**src/rtl/dct_pkg.sv**
```systemverilog
// Shared constants and types for the 8x8 DCT block sequencing controller.
package dct_pkg;

  localparam int unsigned DCT_ROWS  = 8;
  localparam int unsigned DCT_ROW_W = 3;
  localparam int unsigned DCT_CNT_W = 15;

  // Occupancy of the two-entry transpose bank FIFO
  typedef enum logic [1:0] {
    ST_EMPTY = 2'b00,
    ST_HALF  = 2'b01,
    ST_FULL  = 2'b10
  } dct_status_e;

  typedef enum logic {
    BANK0 = 1'b0,
    BANK1 = 1'b1
  } dct_bank_e;

  function automatic dct_status_e status_of(input logic [1:0] full);
    case (full)
      2'b00:   return ST_EMPTY;
      2'b11:   return ST_FULL;
      default: return ST_HALF;
    endcase
  endfunction

  function automatic logic [1:0] bank_onehot(input dct_bank_e bank);
    return (bank == BANK1) ? 2'b10 : 2'b01;
  endfunction

  function automatic dct_bank_e other_bank(input dct_bank_e bank);
    return (bank == BANK1) ? BANK0 : BANK1;
  endfunction

endpackage

```
**src/rtl/dct_row_ptr.sv**
```systemverilog
// Row index wrap counter: advances on adv, pulses wrap on the advance from the last row.
module dct_row_ptr #(
  parameter int unsigned W = 3
) (
  input  logic         clk,
  input  logic         reset,
  input  logic         adv,
  output logic [W-1:0] ptr,
  output logic         wrap
);

  localparam logic [W-1:0] ONE = 1;

  // Row count is a power of two, so the last row is the all-ones index
  assign wrap = adv & (ptr == '1);

  // Pointer register; rolls over naturally to 0 after the last row
  always_ff @(posedge clk or negedge reset) begin
    if (!reset)   ptr <= '0;
    else if (adv) ptr <= ptr + ONE;
  end

endmodule

```
**src/rtl/dct_block_ctrl.sv**
```systemverilog
// Ping-pong transpose bank sequencer between row and column DCT stages.
// Optional statistics outputs enabled by defining DCT_BLOCK_CTRL_STATS_EN.
module dct_block_ctrl
  import dct_pkg::*;
#(
  parameter int unsigned ROWS  = DCT_ROWS,
  parameter int unsigned ROW_W = DCT_ROW_W,
  parameter int unsigned CNT_W = DCT_CNT_W
) (
  input  logic             clk,
  input  logic             reset,
  input  logic             en,
  input  logic             in_valid,
  output logic             in_ready,
  output logic [1:0]       tp_wr_en,
  output logic [ROW_W-1:0] tp_wr_addr,
  output logic             out_valid,
  input  logic             out_ready,
  output logic [1:0]       tp_rd_en,
  output logic [ROW_W-1:0] tp_rd_addr,
  output logic             dc_en,
  output logic             out_last,
  output logic [CNT_W-1:0] blk_cnt_in,
  output logic [CNT_W-1:0] blk_cnt_out,
  output logic [1:0]       status
`ifdef DCT_BLOCK_CTRL_STATS_EN
  ,
  output logic [15:0]      stall_cnt,
  output logic [0:0]       ovf_flag
`endif
);

  localparam logic [CNT_W-1:0] CNT_ONE  = 1;
  localparam logic [ROW_W-1:0] LAST_ROW = ROW_W'(ROWS - 1);

  dct_bank_e  wr_bank, rd_bank;
  logic [1:0] bank_full, bank_full_nxt;
  logic       wr_hs, rd_hs, wr_wrap, rd_wrap;

  assign in_ready  = en & ~bank_full[wr_bank];
  assign wr_hs     = in_valid & in_ready;
  assign out_valid = bank_full[rd_bank];
  assign rd_hs     = out_valid & out_ready;

  assign tp_wr_en  = wr_hs ? bank_onehot(wr_bank) : 2'b00;
  assign tp_rd_en  = rd_hs ? bank_onehot(rd_bank) : 2'b00;
  assign dc_en     = out_valid & (tp_rd_addr == '0);
  assign out_last  = out_valid & (tp_rd_addr == LAST_ROW);
  assign status    = status_of(bank_full);

  dct_row_ptr #(.W(ROW_W)) u_wr_ptr (
    .clk(clk), .reset(reset), .adv(wr_hs), .ptr(tp_wr_addr), .wrap(wr_wrap)
  );

  dct_row_ptr #(.W(ROW_W)) u_rd_ptr (
    .clk(clk), .reset(reset), .adv(rd_hs), .ptr(tp_rd_addr), .wrap(rd_wrap)
  );

  // Bank occupancy update; a completing write and a completing read always
  // target different banks, so both edits can apply in the same cycle
  always_comb begin
    bank_full_nxt = bank_full;
    if (wr_wrap) bank_full_nxt[wr_bank] = 1'b1;
    if (rd_wrap) bank_full_nxt[rd_bank] = 1'b0;
  end

  // Bank ownership, occupancy and block counters
  always_ff @(posedge clk or negedge reset) begin
    if (!reset) begin
      wr_bank     <= BANK0;
      rd_bank     <= BANK0;
      bank_full   <= '0;
      blk_cnt_in  <= '0;
      blk_cnt_out <= '0;
    end else begin
      bank_full <= bank_full_nxt;
      if (wr_wrap) begin
        wr_bank    <= other_bank(wr_bank);
        blk_cnt_in <= blk_cnt_in + CNT_ONE;
      end
      if (rd_wrap) begin
        rd_bank     <= other_bank(rd_bank);
        blk_cnt_out <= blk_cnt_out + CNT_ONE;
      end
    end
  end

`ifdef DCT_BLOCK_CTRL_STATS_EN
  // Saturating output-stall counter and sticky input-overflow flag
  always_ff @(posedge clk or negedge reset) begin
    if (!reset) begin
      stall_cnt <= '0;
      ovf_flag  <= '0;
    end else begin
      if (out_valid && !out_ready && (stall_cnt != '1)) stall_cnt <= stall_cnt + 16'd1;
      if (in_valid && !in_ready && en) ovf_flag <= 1'b1;
    end
  end
`endif

endmodule

```
**config.mk**
```make
export PLATFORM = ihp-sg13g2
export DESIGN_NAME = dct_block_ctrl
export DESIGN_NICKNAME = d
export VERILOG_FILES = /design/src/rtl/dct_pkg.sv /design/src/rtl/dct_row_ptr.sv /design/src/rtl/dct_block_ctrl.sv
export SDC_FILE = /design/constraint.sdc
export NUM_CORES = 1
export LEC_CHECK = 0
export BUFFER_PORTS_ARGS = -buffer_cell sg13g2_buf_4
export CAP_MARGIN = 20
export CORE_ASPECT_RATIO = 0.5
export CORE_MARGIN = 35
export CORE_UTILIZATION = 36
export DETAILED_ROUTE_END_ITERATION = 8
export REMOVE_ABC_BUFFERS = 1
export SYNTH_ARGS = -nofsm -noshare
export SYNTH_HDL_FRONTEND = slang
export SYNTH_SLANG_ARGS = --single-unit
```
**constraint.sdc**
```tcl
create_clock -name clk -period 1.1 [get_ports clk]
set_input_delay 0.275 -clock clk [delete_from_list [all_inputs] [get_ports clk]]
set_output_delay 0.275 -clock clk [all_outputs]
set_load 0.01 [all_outputs]
```
**ihp-sg13g2_excerpts/config.mk**
```make
# Excerpt of ihp-sg13g2/config.mk
# A value set with ?= is a default, which the design's own settings replace.
export DONT_USE_CELLS += \
sg13g2_lgcp_1 \
sg13g2_sighold \
sg13g2_slgcp_1 \
sg13g2_dfrbp_2
export MIN_ROUTING_LAYER    ?= Metal2
export MAX_ROUTING_LAYER    ?= Metal5
```
**ihp-sg13g2_excerpts/tech.lef**
```lef
# Excerpt of ihp-sg13g2/lef/sg13g2_tech.lef
LAYER Metal1
  TYPE ROUTING ;
  DIRECTION HORIZONTAL ;
  PITCH 0.42 ;
  WIDTH 0.16 ;
END Metal1
LAYER Metal2
  TYPE ROUTING ;
  DIRECTION VERTICAL ;
  PITCH 0.48 ;
  WIDTH 0.20 ;
END Metal2
LAYER Metal3
  TYPE ROUTING ;
  DIRECTION HORIZONTAL ;
  PITCH 0.42 ;
  WIDTH 0.20 ;
END Metal3
LAYER Metal4
  TYPE ROUTING ;
  DIRECTION VERTICAL ;
  PITCH 0.48 ;
  WIDTH 0.20 ;
END Metal4
LAYER Metal5
  TYPE ROUTING ;
  DIRECTION HORIZONTAL ;
  PITCH 0.42 ;
  WIDTH 0.20 ;
END Metal5
# Excerpt of ihp-sg13g2/lef/sg13g2_stdcell.lef
SITE CoreSite
  CLASS CORE ;
  SIZE 0.48 BY 3.78 ;
END CoreSite
```
**ihp-sg13g2_excerpts/setRC.tcl**
```tcl
# Excerpt of ihp-sg13g2/setRC.tcl
# Resistance in kohm and capacitance in pF, per um of wire. Final timing uses extracted values instead.
set_layer_rc -layer Metal2 -resistance 2.53519E-03 -capacitance 1.69121E-04
set_layer_rc -layer Metal3 -resistance 1.54329E-03 -capacitance 1.82832E-04
set_layer_rc -layer Metal4 -resistance 6.31424E-04 -capacitance 1.66454E-04
set_layer_rc -layer Metal5 -resistance 6.84051E-04 -capacitance 8.57431E-05
set_wire_rc -signal -resistance 2.07259E-03 -capacitance 1.73072E-04
set_wire_rc -clock -resistance 2.48603E-03 -capacitance 1.44812E-04
```
**ihp-sg13g2_excerpts/cells.lib**
```liberty
/* Parts of the Liberty data used for synthesis and timing (excerpt, values as in the source).
   Cells: for some kinds of gate, the type with the most total area after synthesis of run 1. It
   also covers part of the worst setup path after layout of run 1. Some of that path's arcs have
   their delay table, with only the index points near the path's slews and loads. Where several
   tables fit an arc's edges, the slowest sets its delay; tables that set no delay on this path are
   left out. Other cells, attributes and tables are omitted. */
/* ihp-sg13g2/lib/sg13g2_stdcell_typ_1p20V_25C.lib */
library (sg13g2_stdcell_typ_1p20V_25C) {
  delay_model : table_lookup;
  capacitive_load_unit (1,pf);
  leakage_power_unit : "1pW";
  time_unit : "1ns";
  voltage_unit : "1V";
  nom_temperature : 25;
  nom_voltage : 1.2;
  operating_conditions (sg13g2_stdcell_typ_1p20V_25C) {
    process : 1;
    temperature : 25;
    voltage : 1.2;
  }
  lu_table_template (TIMING_DELAY_7x7ds1) {
    variable_1 : input_net_transition;
    variable_2 : total_output_net_capacitance;
  }
  cell (sg13g2_buf_4) {
    area : 14.5152;
    pin (X) {
      direction : "output";
      function : "A";
      timing () {
        related_pin : "A";
        timing_sense : positive_unate;
        timing_type : combinational;
        cell_rise (TIMING_DELAY_7x7ds1) {
          index_1 ("0.0186, 0.0966");
          index_2 ("0.001, 0.0936");
          values ( \
            "0.0708627, 0.146472", \
            "0.112562, 0.189354" \
          );
        }
      }
    }
    pin (A) {
      direction : "input";
      capacitance : 0.00370215;
    }
  }
  cell (sg13g2_buf_8) {
    area : 23.5872;
    pin (X) {
      direction : "output";
      function : "A";
      timing () {
        related_pin : "A";
        timing_sense : positive_unate;
        timing_type : combinational;
        cell_fall (TIMING_DELAY_7x7ds1) {
          index_1 ("0.0186, 0.0966, 0.174");
          index_2 ("0.001, 0.1872");
          values ( \
            "0.0630408, 0.128584", \
            "0.100198, 0.166951", \
            "0.124937, 0.193854" \
          );
        }
      }
    }
    pin (A) {
      direction : "input";
      capacitance : 0.00856578;
    }
  }
  cell (sg13g2_dfrbpq_1) {
    area : 48.9888;
    cell_leakage_power : 510.516;
    pin (Q) {
      direction : "output";
      function : "IQ";
    }
    pin (CLK) {
      direction : "input";
      capacitance : 0.00276968;
    }
    pin (D) {
      direction : "input";
      capacitance : 0.00141962;
    }
    pin (RESET_B) {
      direction : "input";
      capacitance : 0.00508666;
    }
    ff (IQ,IQN) {
      clear : "RESET_B'";
      clocked_on : "CLK";
      next_state : "D";
    }
  }
  cell (sg13g2_dfrbpq_2) {
    area : 50.8032;
    pin (Q) {
      direction : "output";
      function : "IQ";
      timing () {
        related_pin : "CLK";
        timing_sense : non_unate;
        timing_type : rising_edge;
        cell_rise (TIMING_DELAY_7x7ds1) {
          index_1 ("0.0186, 0.0966");
          index_2 ("0.001, 0.0468, 0.078");
          values ( \
            "0.167479, 0.239245, 0.282804", \
            "0.205028, 0.276785, 0.320311" \
          );
        }
      }
    }
    pin (CLK) {
      direction : "input";
      capacitance : 0.00277906;
    }
    pin (D) {
      direction : "input";
      capacitance : 0.00142328;
    }
    pin (RESET_B) {
      direction : "input";
      capacitance : 0.00513072;
    }
    ff (IQ,IQN) {
      clear : "RESET_B'";
      clocked_on : "CLK";
      next_state : "D";
    }
  }
  cell (sg13g2_mux2_2) {
    area : 19.9584;
    pin (X) {
      direction : "output";
      function : "(!S*A0)+(S*A1)";
      timing () {
        related_pin : "S";
        timing_sense : negative_unate;
        timing_type : combinational;
        when : "(A0 * !A1)";
        cell_fall (TIMING_DELAY_7x7ds1) {
          index_1 ("0.0186, 0.0966");
          index_2 ("0.001, 0.0468, 0.078");
          values ( \
            "0.15996, 0.238554, 0.27659", \
            "0.193317, 0.272163, 0.310003" \
          );
        }
      }
    }
    pin (A0) {
      direction : "input";
      capacitance : 0.00277208;
    }
    pin (A1) {
      direction : "input";
      capacitance : 0.00287527;
    }
    pin (S) {
      direction : "input";
      capacitance : 0.00504218;
    }
  }
  cell (sg13g2_nand2_2) {
    area : 10.8864;
    pin (Y) {
      direction : "output";
      function : "!(A*B)";
      timing () {
        related_pin : "B";
        timing_sense : negative_unate;
        timing_type : combinational;
        cell_fall (TIMING_DELAY_7x7ds1) {
          index_1 ("0.0186, 0.0966");
          index_2 ("0.001, 0.0468, 0.078");
          values ( \
            "0.0335398, 0.133185, 0.199677", \
            "0.0573555, 0.170153, 0.237361" \
          );
        }
      }
    }
    pin (A) {
      direction : "input";
      capacitance : 0.00559162;
    }
    pin (B) {
      direction : "input";
      capacitance : 0.00571313;
    }
  }
  cell (sg13g2_nand3_1) {
    area : 9.072;
    cell_leakage_power : 87.1848;
    pin (Y) {
      direction : "output";
      function : "!(A*B*C)";
    }
    pin (A) {
      direction : "input";
      capacitance : 0.00287977;
    }
    pin (B) {
      direction : "input";
      capacitance : 0.00300949;
    }
    pin (C) {
      direction : "input";
      capacitance : 0.00297917;
    }
  }
  cell (sg13g2_nor2_2) {
    area : 10.8864;
    pin (Y) {
      direction : "output";
      function : "!(A+B)";
      timing () {
        related_pin : "B";
        timing_sense : negative_unate;
        timing_type : combinational;
        cell_rise (TIMING_DELAY_7x7ds1) {
          index_1 ("0.0186, 0.0966, 0.174");
          index_2 ("0.001, 0.0234");
          values ( \
            "0.0310609, 0.0993172", \
            "0.0515849, 0.133242", \
            "0.062146, 0.161613" \
          );
        }
      }
    }
    pin (A) {
      direction : "input";
      capacitance : 0.00580332;
    }
    pin (B) {
      direction : "input";
      capacitance : 0.00560432;
    }
  }
  cell (sg13g2_xnor2_1) {
    area : 14.5152;
    cell_leakage_power : 194.767;
    pin (Y) {
      direction : "output";
      function : "!(A^B)";
    }
    pin (A) {
      direction : "input";
      capacitance : 0.00562179;
    }
    pin (B) {
      direction : "input";
      capacitance : 0.00508831;
    }
  }
}
```
=== Word-level counts from Yosys, hierarchy flattened ===
Cells that the tools add are included.

* $add $sub $neg: 4
* Order comparisons: 4
* Equality and inequality tests: 3
* Muxes and demuxes: 17
* Bitwise logic cells: 11
* Reductions and logical operators: 4

{| class="wikitable"
|+ Operators by type and width
! kind !! count
|-
| $add A15 B1 Y15 const B || 2
|-
| $mux W2 || 6
|-
| $mux W1 || 8
|-
| $and A1 B1 Y1 || 7
|-
| $add A3 B1 Y3 const B || 2
|-
| $eq A3 B3 Y1 const B || 2
|-
| $lt A1 B2 Y1 const B || 2
|-
| $pmux W2 S2 || 1
|-
| $logic_not A3 Y1 || 1
|-
| $and A2 B2 Y2 || 1
|-
| $demux W1 S1 || 2
|-
| $eq A2 B2 Y1 const B || 1
|-
| $ge A1 B1 Y1 const B || 2
|-
| $logic_and A1 B1 Y1 || 2
|-
| $logic_not A2 Y1 || 1
|-
| $not A2 Y2 || 1
|-
| $or A2 B2 Y2 || 1
|-
| $not A1 Y1 || 1
|}

* Bits in registers: 40
* Logic and storage cells: 50

=== Longest topological paths before layout ===
Gate-level depths: netlist of run 1.

* Depth in word-level cells: 9
* Gate-level depth with buffers: 6
* Gate-level depth less buffers: 4

=== By module ===
Synthesis of run 1 repeated with hierarchy kept, for this count alone.

* Cell total of the unflattened synthesis: 149
* Area, all modules: 3160.7 sq um

{| class="wikitable"
|+ Modules (own cells, without submodules)
! module !! instances !! cells each !! area an instance (sq um)
|-
| dct_block_ctrl || 1 || 129 || 2721.6
|-
| dct_row_ptr || 2 || 10 || 219.5
|}

=== Worst setup path before layout of run 1 ===
No wires, ideal clock.

* Path type: reg-to-reg
* Start point: register wr_bank
* End point: register blk_cnt_in[12]
* Arrival: 989 ps
* Path slack: -13 ps
* Cell stages (with the launch flop): 6
* Path buffers: 1
* Clock period less this slack: 1113 ps
* Path through: dfrbpq_1 > mux2_2 > or4_1 > buf_4 > nor4_1 > xor2_1

* Word-level cells in the longest chain between the ends: 6

{| class="wikitable"
|+ Ends and longest elaborated chain
! element !! RTL line !! text
|-
| start: declaration || dct_block_ctrl.sv:36 || <nowiki>dct_bank_e wr_bank, rd_bank;</nowiki>
|-
| start signal: assignment || dct_block_ctrl.sv:78 || <nowiki>wr_bank <= other_bank(wr_bank);</nowiki>
|-
| $mux W1 (not written as such) (2 in a row) || dct_block_ctrl.sv:40 || <nowiki>assign in_ready = en & ~bank_full[wr_bank];</nowiki>
|-
| $not A1 Y1 || dct_block_ctrl.sv:40 ||
|-
| $and A1 B1 Y1 || dct_block_ctrl.sv:40 ||
|-
| $and A1 B1 Y1 || dct_block_ctrl.sv:41 || <nowiki>assign wr_hs = in_valid & in_ready;</nowiki>
|-
| $and A1 B1 Y1 || dct_row_ptr.sv:15 || <nowiki>assign wrap = adv & (ptr == '1);</nowiki>
|-
| end signal: assignment || dct_block_ctrl.sv:79 || <nowiki>blk_cnt_in <= blk_cnt_in + CNT_ONE;</nowiki>
|-
| end: declaration || dct_block_ctrl.sv:23 || <nowiki>output logic [CNT_W-1:0] blk_cnt_in,</nowiki>
|}

Every way passes these cells. The select of a mux whose other input is x is not followed.
A chain may end at the register's enable or synchronous reset.

=== Worst setup path after layout of run 1 ===
* Start point: register wr_bank
* End point: output port tp_wr_en[1]

* Word-level cells in the longest chain between the ends: 6
* Elaborated cells between the ends (all ways): 7
* Those cells by class: mux: 4; bitwise: 3

{| class="wikitable"
|+ Ends and longest elaborated chain
! element !! RTL line !! text
|-
| $mux W1 (not written as such) (2 in a row) || dct_block_ctrl.sv:40 ||
|-
| $not A1 Y1 || dct_block_ctrl.sv:40 ||
|-
| $and A1 B1 Y1 || dct_block_ctrl.sv:40 ||
|-
| $and A1 B1 Y1 || dct_block_ctrl.sv:41 ||
|-
| $mux W2 (*) || dct_block_ctrl.sv:45 || <nowiki>assign tp_wr_en = wr_hs ? bank_onehot(wr_bank) : 2'b00;</nowiki>
|-
| end: declaration || dct_block_ctrl.sv:15 || <nowiki>output logic [1:0] tp_wr_en,</nowiki>
|}

Mark *: on every way between the ends. The rest lies on a longest branch, timed or not. The select of a mux whose other input is x is not followed.

=== Cells and area after synthesis of run 1, for the excerpt's cell types ===
{| class="wikitable"
|+ Instances and area
! cell type !! count !! total area (sq um)
|-
| dfrbpq_1 || 40 || 1959.6
|-
| xnor2_1 || 26 || 377.4
|-
| nand3_1 || 11 || 99.8
|-
| buf_8 || 1 || 23.6
|-
| mux2_2 || 1 || 20.0
|-
| buf_4 || 1 || 14.5
|-
| other types (17) || 85 || 850.9
|-
| all cells || 165 || 3345.7
|}

=== Slew, load and delay along the final worst setup path of run 1 ===
Loads are pin plus wire capacitance. Wire resistance can move a delay away from a plain table lookup.

* Path type: reg-to-output
* Launch clock arrival: 0.2223 ns

{| class="wikitable"
|+ Arcs
! cell type !! timing arc !! edge in and out !! input wire delay (ns) !! input transition (ns) !! fanout !! load (pF) !! cell delay (ns) !! output arrival (ns)
|-
| dfrbpq_2 || CLK to Q || rise to rise || 0.0000 || 0.0399 || 2 || 0.0113 || 0.1938 || 0.4161
|-
| mux2_2 || S to X || rise to fall || 0.0001 || 0.0370 || 2 || 0.0158 || 0.1930 || 0.6093
|-
| buf_8 || A to X || fall to fall || 0.0002 || 0.0540 || 2 || 0.0118 || 0.0837 || 0.6932
|-
| nor2_2 || B to Y || fall to rise || 0.0001 || 0.0212 || 2 || 0.0138 || 0.0710 || 0.7644
|-
| nand2_2 || B to Y || rise to fall || 0.0003 || 0.0740 || 3 || 0.0195 || 0.0943 || 0.8590
|-
| nor2_2 || B to Y || fall to rise || 0.0005 || 0.0728 || 1 || 0.0044 || 0.0569 || 0.9164
|-
| buf_4 || A to X || rise to rise || 0.0000 || 0.0454 || 1 || 0.0176 || 0.0987 || 1.0151
|}

* Arrival: 1.0155 ns
* Data required time: 0.8250 ns
* Path slack: -0.1905 ns

==> metrics, run 1 <==
# port buffers 50; top sig layer Metal4; Largest stage delay, worst path 190 ps; CTS Buf Count 9; sequential-to-total area share from yosys stat 58.57%; gpl congestion 0.4830; Die Span Y 138.2 µm; final setup fails 25; Hold Vio Cnt, Final 0; via count 1501; Worst Hold Class in -> async; largest fanout on the critical path 3; Core Area 0.008729 mm²; max-fanout violation count 0; CTS Buffer Depth 2; die area 0.02851 mm²; Period minus WS final 1291 ps; WL Metal2 4854 µm; fill count 460; Yosys cell types 23; Synth Register Bits 40; synthesized cell area 0.003346 mm²; # Taps 0; largest net degree at the start of global routing 9; initial DRC count 50; H-tree level count 3; RSZ-0062 raised after global routing yes; Startpoint Class flip-flop; Congestion Overflow GR 0; Final Max Tran Viols 0; starting density of the core 38.33%; crit share post-route 117.3%; yosys warns 1; f_max 774.9 MHz; Lkg Pwr 280.8 nW; TritonRoute pass-1 iters 4; synthesized area per cell 20.28 µm²; crit path from wr_bank; gr usage total 3.535%; WP buf/inv 2; vias in the first global route 1518; Ports 51; TritonCTS clock tree built; Max Cap Viol 0; Die X 206.3 µm; number of antenna-violating nets in the routed design 0; CP cell instances mux2_2 -> buf_8 -> nor2_2 -> nand2_2 -> nor2_2 -> buf_4; Synth area leader dfrbpq_1; failing checks negative setup slack; reg2reg start wr_bank; post-DP HPWL 5650 µm; top post-synthesis cells by area dfrbpq_1, xnor2_1, xor2_1; Final #Nets 282; n_diodes 0; Pwr Density 897.5 mW/mm²; DR WL Metal4 152 µm; initial antenna violation count 0; synth-to-layout area growth 43.98%; row cnt 17; Synth top area share 58.57%; DR WL/cell 27.48 µm; drc violations 0; commonest non-fill, non-tap cell in the layout buf_4; outcome finished with violations; number of clock sinks 40; CTS root buf buf_4; CP most frequent cell nor2_2; Storage cell area 0.001961 mm²; Rel. slew slack 90.70%; Worst VDD drop 6263 µV; Post-Route WL 7558 µm; WS Path Type reg -> out; area of the multi-input gates 0.001397 mm²; Via density 5.458; clk slew on worst S/H paths 40 ps; most frequent cells in the layout buf_4, dfrbpq_1, buf_1, xnor2_1, xor2_1; Util after Layout 55.19%; Setup Skew 3.124 ps; Worst setup EP type primary output; Min Hold Slack 256.7 ps; total power 4.323 mW; Skew-Pair Late Insertion Delay 220 ps; slowest CP cell dfrbpq_2; WP data required 820 ps; Final WS setup -190.5 ps; share of layout cells above drive strength 1 36.36%; critical path's top delay family simple AND/OR/NAND/NOR gates; Critical Path AT 1020 ps; global-route wire length before repair 11360 µm; Worst Max-Slew Pin Slew 233.2 ps; Post-CTS Hold Buffers 0; Synth Instances 165; Metal3 routed WL 2551 µm
==> logic make-up after synthesis <==
group | synth area share [%]
AO/OA/AOI/OAI | 1.409
XOR/XNOR | 16.49
buffers and inverters | 3.471
flip-flops | 58.57
multiplexers | 1.139
AND/OR/NAND/NOR | 18.93
==> synth_stat cells <==
cell      number
xnor2_1       26
inv_1         11
buf_8          1
buf_4          1
or4_2          1
and2_1         6
xor2_1        12
buf_2          2
nor3_1         5
o21ai_1        4
nand4_1        6
or4_1          1
mux2_1         1
a22oi_1        1
and3_1         3
mux2_2         1
nand2b_1       1
nor2_1         7
dfrbpq_1      40
nor4_1         6
nand2_1       12
and4_1         6
nand3_1       11
==> final cells by class <==
cell class              count  share of cell area (%)
flip-flops and latches     40                   40.72
inverters                  11                   1.243
repair buffers            105                   26.33
clock buffers               9                   2.712
multi-input cells         110                   29.00
==> routing by layer <==
layer | global-route usage [%] | vias to the layer above
Metal5 | 0 | -
Metal2 | 9.970 | 659
Metal1 | - | 817
Metal4 | 0 | 0
Metal3 | 4.703 | 25
==> through the flow <==
step	instances	cell area (µm²)	worst slack, ps	TNS [ps]
after global placement	248	4295	-114.7	-1445
after detailed placement	248	4295	-157.8	-1703
after CTS	269	4717	-166.2	-1546
after global routing	275	4817	-245.5	-3948
final	275	4817	-190.5	-2215
after floorplan	161	3290	-109.3	-472.1
==> repair_timing <==
| action | in CTS | in global routing |
|---|---|---|
| cloned | 0 | 0 |
| setup endpoints to repair | 21 | 37 |
| setup buffers | 12 | 6 |
| pin swaps | 9 | 5 |
| gates resized for setup | 31 | 9 |
==> where the power goes <==
group | switching (mW) | total [mW] | internal, mW
Clock | 0.313 | 0.613 | 0.300
Sequential | 0.0821 | 2.38 | 2.30
Combinational | 0.607 | 1.33 | 0.723
Total | 1.00 | 4.32 | 3.32
==> state kept, by name, indices dropped and copies added, names as in the netlist <==
signal,cells
blk_cnt_out,15
u_wr_ptr.ptr,3
wr_bank,1
rd_bank,1
bank_full,2
u_rd_ptr.ptr,3
blk_cnt_in,15
==> path summary, 6_finish.rpt <==
check	endpoint	slack, ps	cells after the start
max	tp_wr_en[1]	-190	6
min reg2reg	blk_cnt_in[14]	280	1
min in group clk	blk_cnt_in[14]	280	1
max in group asynchronous	u_wr_ptr.ptr[1]	540	2
max reg2reg	blk_cnt_in[11]	-140	7
min	blk_cnt_out[6]	260	1
Note: power is estimated with default switching activity, not from simulation.
==> run 2, diff against run 1 <==
--- a/config.mk
+++ b/config.mk
@@ -7,10 +7,10 @@
 export LEC_CHECK = 0
 export BUFFER_PORTS_ARGS = -buffer_cell sg13g2_buf_4
 export CAP_MARGIN = 20
-export CORE_ASPECT_RATIO = 0.5
 export CORE_MARGIN = 35
-export CORE_UTILIZATION = 36
+export CORE_UTILIZATION = 48
 export DETAILED_ROUTE_END_ITERATION = 8
+export PLACE_DENSITY = 0.77
 export REMOVE_ABC_BUFFERS = 1
 export SYNTH_ARGS = -nofsm -noshare
 export SYNTH_HDL_FRONTEND = slang
==> metrics, run 2 (synthesis results as in run 1) <==
outcome finished with violations (unchanged); failing checks negative setup slack (unchanged); WP data required 820 ps (about the same); number of clock sinks 40 (unchanged); Skew-Pair Late Insertion Delay 220 ps (about the same); Die Span Y 153.5 µm (was 138.2 µm); Die X 153.5 µm (was 206.3 µm); reg2reg setup slack -80 ps (was -140 ps); post-DP HPWL 5847 µm (was 5650 µm); clk slew on worst S/H paths 40 ps (about the same); max-fanout violation count 0 (unchanged); drc violations 0 (unchanged); RSZ-0062 raised after global routing yes (unchanged); H-tree level count 3 (unchanged); Setup Skew 3.038 ps (was 3.124 ps); fill count 293 (was 460); CTS root buf buf_4 (unchanged); Pwr Density 910.4 mW/mm² (was 897.5 mW/mm²); CTS Buf Count 9 (unchanged); R2R cell count 6 (was 7); post-route cell area 0.004799 mm² (was 0.004817 mm²); TritonRoute pass-1 iters 4 (unchanged); initial DRC count 64 (was 50); reg2reg end blk_cnt_in[12] (was blk_cnt_in[11]); CP cell instances mux2_2 -> buf_8 -> nor2_2 -> nand2_2 -> nor2_2 -> buf_4 (unchanged); Critical Path AT 1050 ps (was 1020 ps); Worst Hold Class in -> async (unchanged); Util after Layout 72.80% (was 55.19%); largest registers blk_cnt_in (15), blk_cnt_out (15) (unchanged); Final WS setup -220.8 ps (was -190.5 ps); Final #Nets 276 (was 282); Lkg Pwr 150.9 nW (was 280.8 nW); Core Area 0.006592 mm² (was 0.008729 mm²); Largest stage delay, worst path 190 ps (about the same); final setup fails 18 (was 25); number of antenna-violating nets in the routed design 0 (unchanged); gr usage total 4.133% (was 3.535%); Worst Max-Slew Pin Slew 245.5 ps (was 233.2 ps); TritonCTS clock tree built (unchanged); Startpoint Class flip-flop (unchanged); DR WL Metal4 17 µm (was 152 µm); most frequent cells in the layout buf_4, dfrbpq_1, buf_1, xnor2_1, xor2_1 (unchanged); via count 1471 (was 1501); Max Cap Viol 0 (unchanged); synth-to-layout area growth 43.44% (was 43.98%); grt Metal3 use 6.815% (was 4.703%); Rel. slew slack 90.21% (was 90.70%); WS Path Type reg -> out (unchanged); crit share post-route 120.1% (was 117.3%); grt Metal4 use 0% (unchanged); row cnt 21 (was 17); starting density of the core 50.76% (was 38.33%); CP most frequent cell nor2_2 (unchanged); reg2reg start wr_bank (unchanged); vias in the first global route 1581 (was 1518); share of layout cells above drive strength 1 36.06% (was 36.36%); initial antenna violation count 0 (unchanged); commonest non-fill, non-tap cell in the layout buf_4 (unchanged); largest fanout on the critical path 3 (unchanged); # port buffers 50 (unchanged); Congestion Overflow GR 0 (unchanged); DR WL/cell 27.46 µm (was 27.48 µm); Final Max Tran Viols 0 (unchanged); placed cell areas 0.004300 mm² (was 0.004295 mm²); critical path's top delay family simple AND/OR/NAND/NOR gates (unchanged); Period minus WS final 1321 ps (was 1291 ps); total power 4.369 mW (was 4.323 mW); f_max 757.1 MHz (was 774.9 MHz); Metal2 GRT Util 10.04% (was 9.970%); # Taps 0 (unchanged); Via density 5.468 (was 5.458); gpl congestion 0.5318 (was 0.4830); WP buf/inv 2 (unchanged); global-route wire length before repair 10800 µm (was 11360 µm); busiest grt layer Metal2 (unchanged); die area 0.02356 mm² (was 0.02851 mm²); pre-CTS setup slack -142.9 ps (was -157.8 ps); CTS Buffer Depth 2 (unchanged); n_diodes 0 (unchanged); Post-Route WL 7386 µm (was 7558 µm); WL Metal2 4115 µm (was 4854 µm); Worst setup EP type primary output (unchanged); Hold Vio Cnt, Final 0 (unchanged); Ports 51 (unchanged); slowest CP cell dfrbpq_2 (unchanged); Worst VDD drop 15030 µV (was 6263 µV); Metal3 routed WL 3253 µm (was 2551 µm); largest net degree at the start of global routing 9 (unchanged)
## run 2: changes by cell type in the layout (fill, tap and decap cells not counted)
cell      delta
buf_2        -4
buf_16       +1
buf_1        -2
buf_4        -1
dfrbpq_1     -1
dfrbpq_2     +1
## run 2: through the flow
stage          hold slack [ps]  setup TNS [ps]  cells
4_1_cts                  233.6          -736.2    261
6_report                 242.7           -1314    269
3_3_place_gp             273.7           -1121    248
2_1_floorplan            281.1          -472.1    161
3_5_place_dp             278.6           -1956    248
5_1_grt                  225.3           -2509    269
## run 2: routing by layer
layer   vias up  part of all wire (%)
Metal1      801                     -
Metal2      666                    56
Metal3        4                    44
Metal4        0                  0.23
Metal5        -                     0
## run 2: worst register-to-register path: stages (launching register included)
cell	delay [ps]
dfrbpq_2	190
mux2_2	190
buf_1	80
or4_1	200
buf_8	100
nor4_2	160
xor2_1	140
## run 2: timing repair
item                       4_1_cts  5_1_grt
hold buffers                     0        0
gates resized for setup         24       17
setup endpoints to repair       19       29
pin swaps                        8       14
setup buffers                    4       10
## run 2: cell type report
type / instances / area (µm²) / share of cell area [%]
flip-flops and latches: 40 / 1963 / 40.91
multi-input cells: 110 / 1397 / 29.11
repair buffers: 99 / 1248 / 26.01
clock buffers: 9 / 130.6 / 2.722
inverters: 11 / 59.88 / 1.248
## run 2: worst max path at each step
stage | start | to | slack [ps] | cells past startpoint
after detailed placement | in_valid | blk_cnt_in[8] | -140 | 6
after CTS | wr_bank | tp_wr_en[0] | -200 | 6
after global placement | in_valid | blk_cnt_in[7] | -110 | 6
after global routing | wr_bank | tp_wr_en[0] | -260 | 6
after floorplan | wr_bank | blk_cnt_in[12] | -110 | 4
final | wr_bank | tp_wr_en[0] | -220 | 6
## run 2: power by group
group / internal, mW / switching, mW / total, mW
registers: 2.30 / 0.0889 / 2.39
logic: 0.765 / 0.606 / 1.37
clock network: 0.299 / 0.307 / 0.606
total: 3.37 / 1.00 / 4.37
==> run 3, diff against run 2 <==
--- a/config.mk
+++ b/config.mk
@@ -5,12 +5,13 @@
 export SDC_FILE = /design/constraint.sdc
 export NUM_CORES = 1
 export LEC_CHECK = 0
+export ABC_AREA = 1
 export BUFFER_PORTS_ARGS = -buffer_cell sg13g2_buf_4
 export CAP_MARGIN = 20
+export CORE_ASPECT_RATIO = 0.5
 export CORE_MARGIN = 35
-export CORE_UTILIZATION = 48
+export CORE_UTILIZATION = 35
 export DETAILED_ROUTE_END_ITERATION = 8
-export PLACE_DENSITY = 0.77
 export REMOVE_ABC_BUFFERS = 1
 export SYNTH_ARGS = -nofsm -noshare
 export SYNTH_HDL_FRONTEND = slang
==> constraint.sdc (replaced) <==
create_clock -name clk -period 1.1 [get_ports clk]
set_input_delay 0.165 -clock clk [delete_from_list [all_inputs] [get_ports clk]]
set_output_delay 0.165 -clock clk [all_outputs]
set_load 0.01 [all_outputs]
==> metrics, run 3 <==
Yosys cell types 20 (was 23); DR WL/cell 23.96 µm (was 27.46 µm); crit path from bank_full[0] (was wr_bank); crit share post-route 113.0% (was 120.1%); Die Span Y 138.5 µm (was 153.5 µm); commonest non-fill, non-tap cell in the layout buf_1 (was buf_4); row cnt 17 (was 21); Period minus WS final 1243 ps (was 1321 ps); final setup fails 33 (was 18); Synth Register Bits 40 (unchanged); placed cell areas 0.004355 mm² (was 0.004300 mm²); WP data required 940 ps (was 820 ps); synthesized cell area 0.003280 mm² (was 0.003346 mm²); # port buffers 50 (unchanged); Synth top area share 59.74% (was 58.57%); Pwr Density 489.1 mW/mm² (was 910.4 mW/mm²); via count 1567 (was 1471); gpl congestion 0.4878 (was 0.5318); Startpoint Class flip-flop (unchanged); Skew-Pair Late Insertion Delay 210 ps (was 220 ps); synthesized area per cell 18.53 µm² (was 20.28 µm²); most frequent cells in the layout buf_1, buf_4, dfrbpq_1, xnor2_1, nand2_2 (was buf_4, dfrbpq_1, buf_1, xnor2_1, xor2_1); Max Cap Viol 0 (unchanged); Worst VDD drop 15320 µV (was 15030 µV); top post-synthesis cells by area dfrbpq_1, xnor2_1, nand2_1 (was dfrbpq_1, xnor2_1, xor2_1); clk slew on worst S/H paths 40 ps (about the same); CTS Buf Count 9 (unchanged); Sequential Power Share 75.1% (was 54.7%); initial DRC count 32 (was 64); Lkg Pwr 270.8 nW (was 150.9 nW); largest registers blk_cnt_in (15), blk_cnt_out (15) (unchanged); post-route cell area 0.005231 mm² (was 0.004799 mm²); Via density 4.990 (was 5.468); Critical Path AT 1080 ps (was 1050 ps); Final Max Tran Viols 0 (unchanged); Ports 51 (unchanged); number of clock sinks 40 (unchanged); Core Area 0.008791 mm² (was 0.006592 mm²); cell with the most instances after synthesis dfrbpq_1 (unchanged); initial antenna violation count 0 (unchanged); share of layout cells above drive strength 1 44.59% (was 36.06%); TritonCTS clock tree built (unchanged); global-route wire length before repair 11120 µm (was 10800 µm); Most used DFF post-synth dfrbpq_1 (unchanged); largest fanout on the critical path 2 (was 3); CTS Buffer Depth 2 (unchanged); # Taps 0 (unchanged); vias in the first global route 1651 (was 1581); pre-CTS setup slack -177.6 ps (was -142.9 ps); gr usage total 3.424% (was 4.133%); Synth Instances 177 (was 165); Die X 206.9 µm (was 153.5 µm); sequential-to-total area share from yosys stat 59.74% (was 58.57%); n_diodes 0 (unchanged); die area 0.02865 mm² (was 0.02356 mm²); reg2reg setup slack -140 ps (was -80 ps); Util after Layout 59.50% (was 72.80%); share of total power in combinational logic 1.3% (was 31.4%); drc violations 0 (unchanged); post-DP HPWL 5701 µm (was 5847 µm); synth-to-layout area growth 59.46% (was 43.44%); Worst setup EP type primary output (unchanged); CTS root buf buf_4 (unchanged); Switching Share 12.73% (was 22.93%); Setup Skew 4.567 ps (was 3.038 ps); NetSw 0.3256 mW (was 1.002 mW); Synth area leader dfrbpq_1 (unchanged); Post-Route WL 7525 µm (was 7386 µm); max-fanout violation count 0 (unchanged); TritonRoute pass-1 iters 4 (unchanged); Clk pwr share 23.6% (was 13.9%); failing checks negative setup slack (unchanged); yosys warns 1 (unchanged); Rel. slew slack 90.77% (was 90.21%); Worst Hold Class in -> async (unchanged); starting density of the core 37.32% (was 50.76%); RSZ-0062 raised after global routing yes (unchanged); Worst Max-Slew Pin Slew 231.5 ps (was 245.5 ps); WS Path Type reg -> out (unchanged); f_max 804.5 MHz (was 757.1 MHz); number of antenna-violating nets in the routed design 0 (unchanged); Final WS setup -143.1 ps (was -220.8 ps); reg2reg start bank_full[0] (was wr_bank); Final #Nets 321 (was 276); Congestion Overflow GR 0 (unchanged); largest net degree at the start of global routing 9 (unchanged); H-tree level count 3 (unchanged); Hold Vio Cnt, Final 0 (unchanged); Internal Pwr Total 2.232 mW (was 3.367 mW); outcome finished with violations (unchanged); Post-synth top cells dfrbpq_1, nand2_1, xnor2_1 (was dfrbpq_1, xnor2_1, nand2_1, xor2_1)
run 3: cell count changes in the layout (fill, tap and decap cells not counted), moves of 6 or more:
cell,previous run,this run
buf_1,35,58
nand2_2,1,18
nor2_2,7,16
dfrbpq_1,38,31
dfrbpq_2,2,9
and4_1,6,0
run 3: through the flow:
stage | total power [mW] | hold slack (ps) | TNS (ps) | instances
5_1_grt | 2.628 | 136.6 | -5014 | 314
3_3_place_gp | 1.976 | 283.5 | -1914 | 276
2_1_floorplan | 1.944 | 262.0 | -3881 | 175
3_5_place_dp | 1.976 | 289.2 | -2586 | 276
6_report | 2.558 | 149.8 | -2419 | 314
4_1_cts | 2.577 | 144.6 | -1343 | 304
run 3: cell type report:
type / count / area, µm²
inverter: 18 / 130.6
clock buffer: 9 / 130.6
sequential: 40 / 1976
timing repair buffer: 130 / 1633
multi-input combinational: 117 / 1361
fill: 440 / 3560
run 3: kinds of logic after synthesis:
kind of cell	count (synthesis)	synth area share (%)
and+or+nand+nor	77	19.64
AOI/OAI and AO/OA	7	1.990
buffers and inverters	20	4.038
xor gates and xnor gates	33	14.60
DFF	40	59.74
run 3: routing by layer:
layer / routed length [µm] / GRT usage [%]
Metal2: 4946 / 9.539
Metal4: 53 / 0
Metal3: 2525 / 4.643
Metal5: 0 / 0
run 3: worst max-delay path, stage by stage, from the launching register on:
cell	delay, ps
dfrbpq_2	190
buf_2	70
inv_2	30
o21ai_1	140
buf_2	150
inv_4	40
nor4_2	110
buf_4	140
run 3: path summary, 6_finish.rpt:
kind                              endpoint  cells after the start
setup / recovery                     dc_en                      7
hold / removal               blk_cnt_in[5]                      1
setup reg to reg           blk_cnt_out[13]                     12
hold reg to reg             blk_cnt_in[11]                      1
max in group asynchronous  u_wr_ptr.ptr[1]                      3
min in group clk           u_rd_ptr.ptr[1]                      3
run 3: power groups by stage:
stage | sequential (mW) | combinational, mW | clock [mW]
after floorplan | 1.94 | 0.000487 | 0
after global placement | 1.94 | 0.0333 | 0
after detailed placement | 1.94 | 0.0339 | 0
after CTS | 1.92 | 0.0340 | 0.624
after global routing | 1.92 | 0.0370 | 0.673
final | 1.92 | 0.0336 | 0.604
run 3: timing repair:
item                                    in CTS  in global routing
hold buffers                                 0                  0
gates resized for setup                     56                 35
pin swaps                                   21                 14
endpoints found under the setup margin      36                 41
setup buffers                               19                 14
